===== config.mk =====
export PLATFORM = asap7
export DESIGN_NAME = dpram_stream_reader
export DESIGN_NICKNAME = d
export VERILOG_FILES = /design/src/rtl/dpram_stream_reader_pkg.sv /design/src/rtl/dpram_stream_reader_fifo.sv /design/src/rtl/dpram_stream_reader.sv
export SDC_FILE = /design/constraint.sdc
export NUM_CORES = 1
export LEC_CHECK = 0
export ABC_AREA = 1
export CORE_MARGIN = 3
export CORE_UTILIZATION = 57
export CORNER = TC
export CTS_BUF_LIST = BUFx8_ASAP7_75t_R
export DETAILED_ROUTE_END_ITERATION = 6
export DONT_BUFFER_PORTS = 1
export HOLD_SLACK_MARGIN = 8.0
export PLACE_DENSITY = 0.73
export SLEW_MARGIN = 30
export SYNTH_ARGS = -nofsm -noshare
export SYNTH_HDL_FRONTEND = slang
export SYNTH_SLANG_ARGS = --single-unit

===== constraint.sdc =====
# times in ps, capacitances in fF
create_clock -name clk -period 700 [get_ports clk]
set_input_delay 70 -clock clk [delete_from_list [all_inputs] [get_ports clk]]
set_output_delay 70 -clock clk [all_outputs]
set_load 1 [all_outputs]

===== src/rtl/dpram_stream_reader_pkg.sv =====
// dpram_stream_reader_pkg
//   Shared definitions for the acquisition-RAM stream reader.
//   - state_e        : controller states (IDLE / RUN / DRAIN)
//   - RAM_RD_LATENCY : cycles from ram_rd to valid ram_rdata
//   - cnt_width()    : width of the length / read / capture counters
package dpram_stream_reader_pkg;

    typedef enum logic [1:0] {
        ST_IDLE  = 2'd0,
        ST_RUN   = 2'd1,
        ST_DRAIN = 2'd2
    } state_e;

    localparam int RAM_RD_LATENCY = 1;

    // Counters must hold 0..2**addr_w inclusive, so one bit more than the address.
    function automatic int cnt_width(input int addr_w);
        return addr_w + 1;
    endfunction

endpackage


===== src/rtl/dpram_stream_reader_fifo.sv =====
// sync_fifo_reg
//   Register-based synchronous FIFO with flush.
//   clk, rst_n  : clock, asynchronous active-low reset
//   flush       : empties the FIFO (wins over push/pop)
//   push, push_data : write one entry
//   pop         : drop the head entry
//   head        : current head entry (meaningful while !empty)
//   count, empty: occupancy
module sync_fifo_reg #(
    parameter int WIDTH = 17,
    parameter int DEPTH = 4
) (
    input  logic                       clk,
    input  logic                       rst_n,
    input  logic                       flush,
    input  logic                       push,
    input  logic [WIDTH-1:0]           push_data,
    input  logic                       pop,
    output logic [WIDTH-1:0]           head,
    output logic [$clog2(DEPTH+1)-1:0] count,
    output logic                       empty
);
    localparam int PTR_W = (DEPTH > 1) ? $clog2(DEPTH) : 1;
    localparam int CNT_W = $clog2(DEPTH + 1);
    localparam logic [PTR_W-1:0] PTR_LAST = PTR_W'(DEPTH - 1);
    localparam logic [CNT_W-1:0] CNT_FULL = CNT_W'(DEPTH);

    logic [WIDTH-1:0] mem_q [DEPTH];
    logic [WIDTH-1:0] mem_d [DEPTH];
    logic [PTR_W-1:0] wr_ptr_q, wr_ptr_d, rd_ptr_q, rd_ptr_d;
    logic [CNT_W-1:0] count_q, count_d;
    logic             full_s, do_push_s, do_pop_s;

    function automatic logic [PTR_W-1:0] ptr_inc(input logic [PTR_W-1:0] p);
        if (p == PTR_LAST) begin
            return '0;
        end else begin
            return p + PTR_W'(1);
        end
    endfunction

    assign empty  = (count_q == '0);
    assign full_s = (count_q == CNT_FULL);
    assign count  = count_q;
    assign head   = mem_q[rd_ptr_q];

    // Next-state for storage, pointers and occupancy.
    always_comb begin
        mem_d     = mem_q;
        wr_ptr_d  = wr_ptr_q;
        rd_ptr_d  = rd_ptr_q;
        count_d   = count_q;
        do_push_s = push && (!full_s || pop);
        do_pop_s  = pop && !empty;
        if (flush) begin
            wr_ptr_d = '0;
            rd_ptr_d = '0;
            count_d  = '0;
        end else begin
            if (do_push_s) begin
                mem_d[wr_ptr_q] = push_data;
                wr_ptr_d        = ptr_inc(wr_ptr_q);
            end else begin
                wr_ptr_d = wr_ptr_q;
            end
            if (do_pop_s) begin
                rd_ptr_d = ptr_inc(rd_ptr_q);
            end else begin
                rd_ptr_d = rd_ptr_q;
            end
            case ({do_push_s, do_pop_s})
                2'b10:   count_d = count_q + CNT_W'(1);
                2'b01:   count_d = count_q - CNT_W'(1);
                default: count_d = count_q;
            endcase
        end
    end

    // FIFO state registers.
    always_ff @(posedge clk or negedge rst_n) begin
        if (!rst_n) begin
            for (int i = 0; i < DEPTH; i++) begin
                mem_q[i] <= '0;
            end
            wr_ptr_q <= '0;
            rd_ptr_q <= '0;
            count_q  <= '0;
        end else begin
            mem_q    <= mem_d;
            wr_ptr_q <= wr_ptr_d;
            rd_ptr_q <= rd_ptr_d;
            count_q  <= count_d;
        end
    end

    sync_fifo_reg_chk u_chk (
        .clk   (clk),
        .rst_n (rst_n),
        .push  (push && !flush),
        .pop   (pop && !flush),
        .full  (full_s),
        .empty (empty)
    );

endmodule

// sync_fifo_reg_chk: overflow / underflow must never happen in this design.
module sync_fifo_reg_chk (
    input logic clk,
    input logic rst_n,
    input logic push,
    input logic pop,
    input logic full,
    input logic empty
);
    a_no_overflow: assert property (@(posedge clk) disable iff (!rst_n)
        !(push && full && !pop))
        else $error("sync_fifo_reg overflow");

    a_no_underflow: assert property (@(posedge clk) disable iff (!rst_n)
        !(pop && empty))
        else $error("sync_fifo_reg underflow");
endmodule


===== src/rtl/dpram_stream_reader.sv =====
// dpram_stream_reader
//   Reads a wrapping window of the acquisition RAM and streams it out.
//   clk, rst_n          : clock, asynchronous active-low reset
//   start, base_addr, length, abort : command interface (sampled in IDLE)
//   busy, done          : status (done is a one-cycle pulse)
//   ram_rd, ram_raddr, ram_rdata    : RAM read port, data one cycle after rd
//   out_data, out_valid, out_ready, out_last : valid/ready output stream
module dpram_stream_reader
    import dpram_stream_reader_pkg::*;
#(
    parameter int ADDR_W     = 2,
    parameter int DATA_W     = 16,
    parameter int FIFO_DEPTH = 4
) (
    input  logic              clk,
    input  logic              rst_n,
    input  logic              start,
    input  logic [ADDR_W-1:0] base_addr,
    input  logic [ADDR_W:0]   length,
    input  logic              abort,
    output logic              busy,
    output logic              done,
    output logic              ram_rd,
    output logic [ADDR_W-1:0] ram_raddr,
    input  logic [DATA_W-1:0] ram_rdata,
    output logic [DATA_W-1:0] out_data,
    output logic              out_valid,
    input  logic              out_ready,
    output logic              out_last
);
    localparam int CNT_W      = cnt_width(ADDR_W);
    localparam int FIFO_CNT_W = $clog2(FIFO_DEPTH + 1);
    localparam logic [FIFO_CNT_W:0] DEPTH_C = (FIFO_CNT_W + 1)'(FIFO_DEPTH);

    state_e            state_q, state_d;
    logic [CNT_W-1:0]  len_q, len_d;
    logic [CNT_W-1:0]  rd_cnt_q, rd_cnt_d;
    logic [CNT_W-1:0]  wr_cnt_q, wr_cnt_d;
    logic [ADDR_W-1:0] raddr_q, raddr_d;
    logic              inflight_q, inflight_d;
    logic              busy_q, busy_d;
    logic              done_q, done_d;

    logic [FIFO_CNT_W-1:0] fifo_count_s;
    logic [FIFO_CNT_W:0]   occupancy_s;
    logic                  fifo_empty_s;
    logic [DATA_W:0]       fifo_head_s;
    logic                  rd_en_s, push_s, push_last_s, pop_s, flush_s;

    // Words already held or still coming back from the RAM; built only from
    // registers so out_ready has no combinational path to ram_rd.
    assign occupancy_s = {1'b0, fifo_count_s} + {{FIFO_CNT_W{1'b0}}, inflight_q};

    // Read issue: window not exhausted and room for the returning word.
    always_comb begin
        rd_en_s = 1'b0;
        if ((state_q == ST_RUN) && (rd_cnt_q != len_q) && (occupancy_s < DEPTH_C)) begin
            rd_en_s = 1'b1;
        end else begin
            rd_en_s = 1'b0;
        end
    end

    assign push_s      = inflight_q;
    assign push_last_s = (wr_cnt_q == (len_q - CNT_W'(1)));
    assign out_valid   = !fifo_empty_s;
    assign pop_s       = out_valid && out_ready;
    assign flush_s     = abort && (state_q != ST_IDLE);
    assign out_data    = out_valid ? fifo_head_s[DATA_W-1:0] : '0;
    assign out_last    = out_valid && fifo_head_s[DATA_W];
    assign ram_rd      = rd_en_s;
    assign ram_raddr   = raddr_q;
    assign busy        = busy_q;
    assign done        = done_q;

    // Controller next-state: command capture, address/counters, completion.
    always_comb begin
        state_d    = state_q;
        len_d      = len_q;
        rd_cnt_d   = rd_cnt_q;
        raddr_d    = raddr_q;
        inflight_d = rd_en_s;
        busy_d     = busy_q;
        done_d     = 1'b0;
        wr_cnt_d   = push_s ? (wr_cnt_q + CNT_W'(1)) : wr_cnt_q;
        case (state_q)
            ST_IDLE: begin
                if (start) begin
                    len_d    = length;
                    raddr_d  = base_addr;
                    rd_cnt_d = '0;
                    wr_cnt_d = '0;
                    if (length != '0) begin
                        state_d = ST_RUN;
                        busy_d  = 1'b1;
                    end else begin
                        done_d = 1'b1;
                    end
                end else begin
                    state_d = ST_IDLE;
                end
            end
            ST_RUN: begin
                if (rd_en_s) begin
                    raddr_d  = raddr_q + ADDR_W'(1);
                    rd_cnt_d = rd_cnt_q + CNT_W'(1);
                    if ((rd_cnt_q + CNT_W'(1)) == len_q) begin
                        state_d = ST_DRAIN;
                    end else begin
                        state_d = ST_RUN;
                    end
                end else begin
                    state_d = ST_RUN;
                end
            end
            ST_DRAIN: begin
                if (pop_s && fifo_head_s[DATA_W]) begin
                    state_d = ST_IDLE;
                    busy_d  = 1'b0;
                    done_d  = 1'b1;
                end else begin
                    state_d = ST_DRAIN;
                end
            end
            default: begin
                state_d = ST_IDLE;
                busy_d  = 1'b0;
            end
        endcase
        // Abort drops everything, including the word still coming from the RAM.
        if (flush_s) begin
            state_d    = ST_IDLE;
            busy_d     = 1'b0;
            done_d     = 1'b0;
            inflight_d = 1'b0;
        end else begin
            inflight_d = rd_en_s;
        end
    end

    // Controller registers.
    always_ff @(posedge clk or negedge rst_n) begin
        if (!rst_n) begin
            state_q    <= ST_IDLE;
            len_q      <= '0;
            rd_cnt_q   <= '0;
            wr_cnt_q   <= '0;
            raddr_q    <= '0;
            inflight_q <= 1'b0;
            busy_q     <= 1'b0;
            done_q     <= 1'b0;
        end else begin
            state_q    <= state_d;
            len_q      <= len_d;
            rd_cnt_q   <= rd_cnt_d;
            wr_cnt_q   <= wr_cnt_d;
            raddr_q    <= raddr_d;
            inflight_q <= inflight_d;
            busy_q     <= busy_d;
            done_q     <= done_d;
        end
    end

    sync_fifo_reg #(
        .WIDTH (DATA_W + 1),
        .DEPTH (FIFO_DEPTH)
    ) u_fifo (
        .clk       (clk),
        .rst_n     (rst_n),
        .flush     (flush_s),
        .push      (push_s),
        .push_data ({push_last_s, ram_rdata}),
        .pop       (pop_s),
        .head      (fifo_head_s),
        .count     (fifo_count_s),
        .empty     (fifo_empty_s)
    );

    dpram_stream_reader_chk #(.FIFO_DEPTH(FIFO_DEPTH)) u_chk ();

endmodule

// dpram_stream_reader_chk: configuration limits the read pipeline relies on.
module dpram_stream_reader_chk
    import dpram_stream_reader_pkg::*;
#(
    parameter int FIFO_DEPTH = 4
);
    if (FIFO_DEPTH < 3) begin : g_depth_chk
        $error("dpram_stream_reader: FIFO_DEPTH must be >= 3");
    end
    if (RAM_RD_LATENCY != 1) begin : g_lat_chk
        $error("dpram_stream_reader: single in-flight stage assumes RAM latency 1");
    end
endmodule


==> flow_summary.yaml, run 1 <==
status:
  status: "finished, final reports clean"
worst_setup_path:
  crit_path_frequent_cell: "AO21x1"
  cp.arrival_ps: 394
  cp.required_ps: 630
  r2r_slack_ps: 309
  critPathSlowestCell: "DFFASRHQNx1"
  cp_top_family: "flip-flops"
  cp-start-kind: "flop"
  end_kind: "output pin"
  path_cells: "INVx1, AO21x1, AO21x1, AOI21x1"
  path_buf_inv: 1
  slowest_delay_ps: 135
  crit_fanout: 22
  critical_path_class: "reg2out"
finish:
  fillers: 638
  nNetsFinal: 593
  final_core_util_pct: 65.1
  drive_gt1_share_pct: 19.6
  multi_input_area_sq_um: 33.8
  syn2layout_area_growth_pct: 9.38
  regArea_sq_um: 34.5
  diodes: 0
cts:
  cts_buffers: 9
  clkTransAtPathRegs_ps: 18
  insertion_delay_ps: 55
  root_buffer: "BUFx8"
  cts_tree: "done"
  postCtsHoldBufs: 1
  cts_max_path_buffers: 2
  cts_setup_buffers: 0
  clock-sinks: 91
  htree_levels: 3
detailed_routing:
  vias_per_cell: 6.97
  vias: 4542
  drtPass1Iterations: 3
  wirelength_um: 1320
  wire_per_inst_um: 2.02
  drc_errors: 0
  antenna_left: 0
  drt_first_iter_violations: 100
placement:
  hpwl_um: 901
  port_buffers: 0
  place_congestion: 0.509
  place_ws_ps: 299
timing:
  fin_setup_tns_ps: 0
  fin_worst_skew_ps: 3.62
  hold_slack_ps: 19.0
  hold_violations: 0
  grt_setup_unrepaired: "false"
  final-setup-viol-count: 0
  period_minus_slack_ps: 464
  fin_crit_sh_pct: 66.3
  slew_violations: 0
  setup_ws_ps: 236
  worst_pin_slew_ps: 189
  maxSlewHeadroom_pct: 40.9
  fmax_mhz: 2150
floorplanning:
  boundaryPins: 49
  die_area_sq_um: 297
  die_y_um: 17.2
  initial_core_util_pct: 59.5
  fp-row-count: 40
  fp.coreArea_sq_um: 121
  die_w_um: 17.2
power_and_ir_drop:
  p_comb_share_pct: 50.3
  p_int_mw: 0.503
  ir_worst_vdd_mv: 5.27
  p_leak_nw: 50.4
  pwr-share-seq_pct: 37.1
  sw_frac_of_total_pct: 39.4
  p_clk_share_pct: 12.6
  switchingPower_mw: 0.328
  power_density_nw_per_um2: 10600
  p_total_mw: 0.831
grt:
  grt_pass1_vias: 4181
  track_usage_pct: 5.49
  grt_overflow_total: 0
  grt_max_degree: 92
  grt_pass1_wl_um: 2170
yosys:
  yosys-top-cells-area: "DFFASRHQNx1 48%, NAND2x1 11%, AO21x1 9.7%"
  yosysUniqueCellTypes: 26
  yosysTopAreaCellShare_pct: 48.0
  synth-seq-cells: 91
  yosys-top-cells-count: "91 x DFFASRHQNx1, 87 x NAND2x1, 80 x AO21x1, 67 x OA21x2, 27 x AOI21x1"
  yosysMostFrequentCell: "DFFASRHQNx1"
  ys_seq_area_share_pct: 48.0
  synthCells: 486
  synth_area_sq_um: 71.9
  yosys.area.top_type: "DFFASRHQNx1"
  ys_warn_count: 1
  async_reset_ff_share_pct: 100
  ys.flop_type: "DFFASRHQNx1"
  syn_avg_cell_area_sq_um: 0.148
hold_path:
  worst_hold_path_type: "in2reg"
run:
  maxCapViolations: 0
cell usage in the layout, fill, tap and decap left out:
master and n:
DFFASRHQNx1 91, TIEHIx1 91, NAND2x1 87, AO21x1 80
OA21x2 67, INVx1 28, AOI21x1 27, NOR2x1 25
OAI21x1 16, BUFx8 12, NAND2x2 7, AND2x2 6
XOR2x2 5, AND3x1 5, XNOR2x2 4, INVx2 4
OAI22x1 3, OR3x1 3, OR2x2 2, NOR2x2 2
NAND3x1 2, BUFx6f 2, AOI211x1 1, OR4x1 1
BUFx3 1
sequential cells by signal, indices dropped and copies added (netlist names):
register	cells
state_q	2
busy	1
rd_cnt_q	3
ram_raddr	2
u_fifo.rd_ptr_q	2
done	1
len_q	3
u_fifo.mem_q	68
u_fifo.wr_ptr_q	2
wr_cnt_q	3
inflight_q	1
u_fifo.count	3
cell families (layout without fill, tap and decap cells):
group | count (synthesis) | after routing | synth area share, %
other | 1 | 91 | 0.0609
AO/OA/AOI/OAI | 194 | 194 | 27.1
XOR/XNOR | 9 | 9 | 2.01
buffers and inverters | 51 | 47 | 4.83
AND/OR/NAND/NOR | 140 | 140 | 18.0
flip-flops | 91 | 91 | 48.0
area by class of cell:
cell class                      count  area share [%]
Sequential cell                    91            43.9
Multi-Input combinational cell    343            43.1
Tie cell                           91            5.06
Tap cell                           80            2.97
Clock buffer                       11            2.45
Inverter                           27            1.54
Timing Repair Buffer                4           0.705
Clock inverter                      5           0.315
power groups by stage:
| stage | clock [mW] | combinational [mW] | sequential [mW] |
|---|---|---|---|
| after floorplan | 0 | 0.390 | 0.300 |
| after global placement | 0 | 0.412 | 0.311 |
| after detailed placement | 0 | 0.418 | 0.312 |
| after CTS | 0.106 | 0.423 | 0.308 |
| after global routing | 0.111 | 0.444 | 0.313 |
| final | 0.105 | 0.418 | 0.308 |
final timing paths:
path / cells after the start / from / endpoint
setup / recovery: 4 / u_fifo.rd_ptr_q[1]$_DFFE_PN0P_ / out_data[1]
hold / removal: 1 / length[0] / len_q[0]$_DFFE_PN0P_
setup reg to reg: 7 / u_fifo.rd_ptr_q[1]$_DFFE_PN0P_ / busy$_DFFE_PN0P_
hold reg to reg: 1 / u_fifo.count[1]$_DFFE_PN0P_ / u_fifo.count[1]$_DFFE_PN0P_
max in group asynchronous: 1 / rst_n / ram_raddr[0]$_DFFE_PN0P_
min in group asynchronous: 1 / rst_n / u_fifo.mem_q[56]$_DFFE_PN0P_
worst reg2reg max path, stage by stage (launching register included):
cell	delay [ps]
DFFASRHQNx1	130
INVx1	120
OAI21x1	31
OAI22x1	26
OAI21x1	20
AOI21x1	18
OAI21x1	13
NAND2x1	14
layer usage:
| metal | GRT usage (%) | wire length, um | vias to the layer above |
|---|---|---|---|
| M7 | 0 | 0 | - |
| M6 | 0 | 0 | 0 |
| M5 | 2.42 | 66 | 0 |
| M4 | 1.91 | 120 | 39 |
| M3 | 10.4 | 627 | 231 |
| M2 | 12.2 | 502 | 2582 |
| M1 | - | - | 1690 |
metrics by stage:
step,instance area [sq um],std cells
4_1_cts,78.6,652
2_1_floorplan,75.8,576
6_report,78.6,652
3_5_place_dp,76.2,635
3_3_place_gp,75.9,633
5_1_grt,78.6,652
Note: power is estimated with default switching activity, not from simulation.
==> inputs of run 2 (changes only) <==
Settings changed: PLACE_DENSITY 0.73 to 0.76.
Clock period 700 ps to 420 ps, I/O delays scaled along.
==> run 2 against run 1 <==
  * Design area up 2.2%
  * Sequential share of layout area down 0.96 points
  * Clock power grew 59%
  * Hold slack worse by 8.1 ps
==> flow_summary.yaml, run 2 (synthesized netlist as in run 1, its figures left out) <==
grt:
  grt_pass1_vias: 4210
  grt_overflow_total: 0
  grt_max_degree: 92
  grt_pass1_wl_um: 2210
  track_usage_pct: 5.59
placement:
  port_buffers: 0
  hpwl_um: 933
  dp_cells: 636
  place_congestion: 0.518
  place_ws_ps: 75.8
finish:
  diodes: 0
  largest_register_ffs: 68
  max_flop_register: "u_fifo.mem_q"
  fillers: 649
  syn2layout_area_growth_pct: 11.8
  regArea_sq_um: 34.5
  multi_input_area_sq_um: 33.8
  nNetsFinal: 620
  drive_gt1_share_pct: 23.0
  instances_no_fill: 679
  final_cell_mix: "91 x DFFASRHQNx1, 91 x TIEHIx1, 87 x NAND2x1"
run:
  maxCapViolations: 0
floorplanning:
  fp.coreArea_sq_um: 121
  fp-row-count: 40
  initial_core_util_pct: 59.5
  die_w_um: 17.2
  die_y_um: 17.2
  boundaryPins: 49
  die_area_sq_um: 297
timing:
  grt_setup_unrepaired: "false"
  hold_violations: 0
  final-setup-viol-count: 0
  fin_crit_sh_pct: 84.4
  fin_setup_tns_ps: 0
  worst_pin_slew_ps: 206
  fmax_mhz: 2820
  hold_slack_ps: 10.9
  setup_ws_ps: 65.5
  maxSlewHeadroom_pct: 35.6
  slew_violations: 0
  fin_worst_skew_ps: 3.70
  period_minus_slack_ps: 355
detailed_routing:
  drc_errors: 0
  wirelength_um: 1370
  vias: 4730
  antenna_left: 0
  wire_per_inst_um: 2.02
  drt_first_iter_violations: 100
  vias_per_cell: 6.97
  drtPass1Iterations: 4
cts:
  postCtsHoldBufs: 26
  clock-sinks: 91
  insertion_delay_ps: 55
  root_buffer: "BUFx8"
  cts_setup_buffers: 0
  clkTransAtPathRegs_ps: 18
  htree_levels: 3
  cts_buffers: 9
  cts_tree: "done"
  cts_max_path_buffers: 2
power_and_ir_drop:
  ir_worst_vdd_mv: 10.8
  power_density_nw_per_um2: 17300
  p_leak_nw: 51.9
worst_setup_path:
  cp-start-kind: "flop"
  crit_fanout: 34
  slowest_delay_ps: 83
  critical_path_class: "reg2reg"
  path_cells: "NAND2x2, INVx2, AOI21x1, NAND2x2, NOR2x2, NAND2x2, NAND2x1, OA21x2"
  critPathSlowestCell: "DFFASRHQNx1"
  crit_path_frequent_cell: "NAND2x2"
  end_kind: "flop"
  cp.required_ps: 456
  cp.arrival_ps: 391
hold_path:
  worst_hold_path_type: "in2reg"
status:
  status: "finished, final reports clean"
## run 2: changes by cell type in the layout (fill, tap and decap cells not counted)
cell | before | now
INVx4 | 0 | 1
BUFx3 | 1 | 3
INVx3 | 0 | 1
INVx2 | 4 | 2
INVx1 | 28 | 29
INVx5 | 0 | 1
BUFx6f | 2 | 1
BUFx2 | 0 | 26
BUFx8 | 12 | 10
## run 2: cell type report
type                            instances  share of cell area (%)
Clock buffer                            9                    1.96
Clock inverter                          7                   0.563
Inverter                               27                    1.49
Multi-Input combinational cell        343                    42.1
Sequential cell                        91                    42.9
Tap cell                               80                    2.90
Tie cell                               91                    4.95
Timing Repair Buffer                   31                    3.08
## run 2: critical path: cells and delay by family (launching register included)
family | cells | cell delay (ps)
and+or+nand+nor | 5 | 165
buffers and inverters | 1 | 16
AOI/OAI and AO/OA | 2 | 54
DFF | 1 | 83
## run 2: layer usage
metal,global-route usage [%],routed length (um),part of all wire [%]
M3,10.5,658,48
M5,1.95,54,3.9
M2,13.2,535,39
M4,1.57,125,9.1
M7,0,0,0
M6,0,0,0
## run 2: power by group
group / leakage (nW) / switching, mW / internal (mW)
registers: 17.1 / 0.0945 / 0.412
clock network: 2.58 / 0.0886 / 0.0784
logic: 32.2 / 0.380 / 0.339
## run 2: worst paths after layout
kind	from	endpoint	slack (ps)	depth (start not counted)
hold reg to reg	u_fifo.count[1]$_DFFE_PN0P_	u_fifo.count[1]$_DFFE_PN0P_	69	1
min in group asynchronous	rst_n	u_fifo.mem_q[6]$_DFFE_PN0P_	20	3
setup reg to reg	u_fifo.count[0]$_DFFE_PN0P_	u_fifo.mem_q[25]$_DFFE_PN0P_	65	8
hold / removal	base_addr[0]	ram_raddr[0]$_DFFE_PN0P_	11	2
max in group asynchronous	rst_n	u_fifo.mem_q[1]$_DFFE_PN0P_	326	3
setup / recovery	u_fifo.count[0]$_DFFE_PN0P_	u_fifo.mem_q[25]$_DFFE_PN0P_	65	8
## run 2: through the flow
step | cell area [sq um] | util, % | power (mW)
floorplan | 75.8 | - | 1.15
global placement | 76.3 | 63.2 | 1.21
detailed placement | 76.3 | 63.2 | 1.22
CTS | 80.3 | 66.5 | 1.40
global route | 80.4 | 66.6 | 1.45
finish | 80.4 | 66.6 | 1.39
==> inputs of run 3 (changes only) <==
Clock period 420 ps to 300 ps, I/O delays scaled along.
==> run 3 against run 2 <==
  * Hold slack improved by 1.5 ps
  * Power increased by 49%
  * First-iteration DRC count decreased by 27%
  * Non-clock buffer count increased by 55
  * Global-route usage increased by 0.23 points
  * Clock power increased by 57%
  * Largest cell class unchanged
==> flow_summary.yaml, run 3 (synthesized netlist as in run 1, its figures left out) <==
cts:
  root_buffer: "BUFx8"
  cts_tree: "done"
  clkTransAtPathRegs_ps: 17
  clock-sinks: 91
  cts_buffers: 9
  insertion_delay_ps: 55
  htree_levels: 3
  cts_max_path_buffers: 2
worst_setup_path:
  cp.arrival_ps: 329
  cp-start-kind: "flop"
  path_cells: "NAND2x2, INVx2, AOI21x1, NAND2x2, NOR2x2, NAND2x2, BUFx6f, NAND2x1, OA21x2"
  end_kind: "flop"
  crit_fanout: 20
  crit_path_frequent_cell: "NAND2x2"
  critPathSlowestCell: "DFFASRHQNx1"
  slowest_delay_ps: 70
  cp.required_ps: 337
  critical_path_class: "reg2reg"
placement:
  dp_cells: 660
  place_congestion: 0.522
  port_buffers: 0
  hpwl_um: 997
detailed_routing:
  drt_first_iter_violations: 73
  drtPass1Iterations: 2
  wirelength_um: 1440
  vias_per_cell: 6.75
  vias: 4957
  wire_per_inst_um: 1.97
  antenna_left: 0
  drc_errors: 0
timing:
  fin_crit_sh_pct: 97.5
  fin_worst_skew_ps: 3.16
  final-setup-viol-count: 0
  maxSlewHeadroom_pct: 50.8
  hold_violations: 0
  slew_violations: 0
  period_minus_slack_ps: 293
  fmax_mhz: 3420
  worst_pin_slew_ps: 157
finish:
  drive_gt1_share_pct: 30.9
  instances_no_fill: 734
  largest_register_ffs: 68
  final_cell_mix: "91 x DFFASRHQNx1, 91 x TIEHIx1, 86 x NAND2x1"
  syn2layout_area_growth_pct: 19.6
  nNetsFinal: 675
  diodes: 0
  max_flop_register: "u_fifo.mem_q"
floorplanning:
  die_w_um: 17.2
  fp-row-count: 40
  initial_core_util_pct: 59.5
  die_area_sq_um: 297
  boundaryPins: 49
  fp.coreArea_sq_um: 121
  die_y_um: 17.2
grt:
  track_usage_pct: 5.82
  grt_overflow_total: 0
  grt_max_degree: 92
  grt_pass1_vias: 4586
  grt_pass1_wl_um: 2290
hold_path:
  worst_hold_path_type: "in2reg"
power_and_ir_drop:
  power_density_nw_per_um2: 24200
  p_leak_nw: 60.9
  p_total_mw: 2.08
  ir_worst_vdd_mv: 14.2
status:
  status: "finished, final reports clean"
run:
  maxCapViolations: 0
-- run 3: cell count changes in the layout (fill, tap and decap cells not counted), moves of 2 or more --
cell	previous run	this run
BUFx3	3	25
INVx2	2	7
BUFx2	26	48
INVx1	29	22
BUFx6f	1	9
BUFx8	10	13
BUFx4f	0	2
-- run 3: worst paths after layout --
check / start / to / slack [ps] / cells past startpoint
max: u_fifo.count[1]$_DFFE_PN0P_ / u_fifo.mem_q[25]$_DFFE_PN0P_ / 7 / 9
min: out_ready / u_fifo.rd_ptr_q[0]$_DFFE_PN0P_ / 12 / 4
max reg2reg: u_fifo.count[1]$_DFFE_PN0P_ / u_fifo.mem_q[25]$_DFFE_PN0P_ / 7 / 9
min reg2reg: u_fifo.mem_q[0]$_DFFE_PN0P_ / u_fifo.mem_q[0]$_DFFE_PN0P_ / 70 / 2
max in group asynchronous: rst_n / u_fifo.rd_ptr_q[0]$_DFFE_PN0P_ / 231 / 3
min in group asynchronous: rst_n / u_fifo.mem_q[22]$_DFFE_PN0P_ / 19 / 3
-- run 3: cell type report --
class / instances / area [sq um]
fillers: 650 / 34.8
flip-flops and latches: 91 / 34.5
multi-input cells: 343 / 34.0
repair buffers: 86 / 7.51
tie cells: 91 / 3.98
well taps: 80 / 2.33
clock buffers: 12 / 2.10
inverters: 27 / 1.25
clock inverters: 4 / 0.277
-- run 3: metal layers --
metal  vias to the layer above  global-route usage [%]  wire length, um
M7                           -                       0                0
M6                           0                       0                0
M5                           4                    2.42               67
M4                          55                    1.76              150
M3                         308                    11.2              693
M2                        2736                    13.1              531
M1                        1854                       -                -
-- run 3: stage by stage --
| step | setup TNS (ps) | instance area [sq um] | worst slack [ps] | hold WS (ps) | utilization, % |
|---|---|---|---|---|---|
| 2_1_floorplan | 0 | 75.8 | 4.37 | 8.84 | - |
| 3_3_place_gp | 0 | 78.8 | 11.0 | 13.0 | 65.2 |
| 3_5_place_dp | 0 | 78.8 | 6.27 | 12.9 | 65.2 |
| 4_1_cts | 0 | 84.8 | 0.365 | 8.24 | 70.2 |
| 5_1_grt | -8.41 | 85.9 | -1.53 | 9.59 | 71.2 |
| 6_report | 0 | 85.9 | 7.45 | 12.4 | 71.2 |
-- run 3: power by group --
| group | switching (mW) | total [mW] | internal [mW] |
|---|---|---|---|
| registers | 0.121 | 0.698 | 0.577 |
| clock network | 0.122 | 0.262 | 0.140 |
| logic | 0.568 | 1.12 | 0.548 |
| total | 0.811 | 2.08 | 1.27 |
-- run 3: repair_timing --
action	4_1_cts	5_1_grt
hold buffers	46	1
setup buffers	2	7
setup endpoints to repair	1	57
gates cloned	0	2
pin swaps	1	6
endpoints found under the hold margin	163	2
-- run 3: worst max-delay path, delay by kind of cell, from the launching register on --
family / cells / cell delay (ps)
and+or+nand+nor: 5 / 101
DFF: 1 / 70
AOI/OAI and AO/OA: 2 / 50
buffers and inverters: 2 / 45
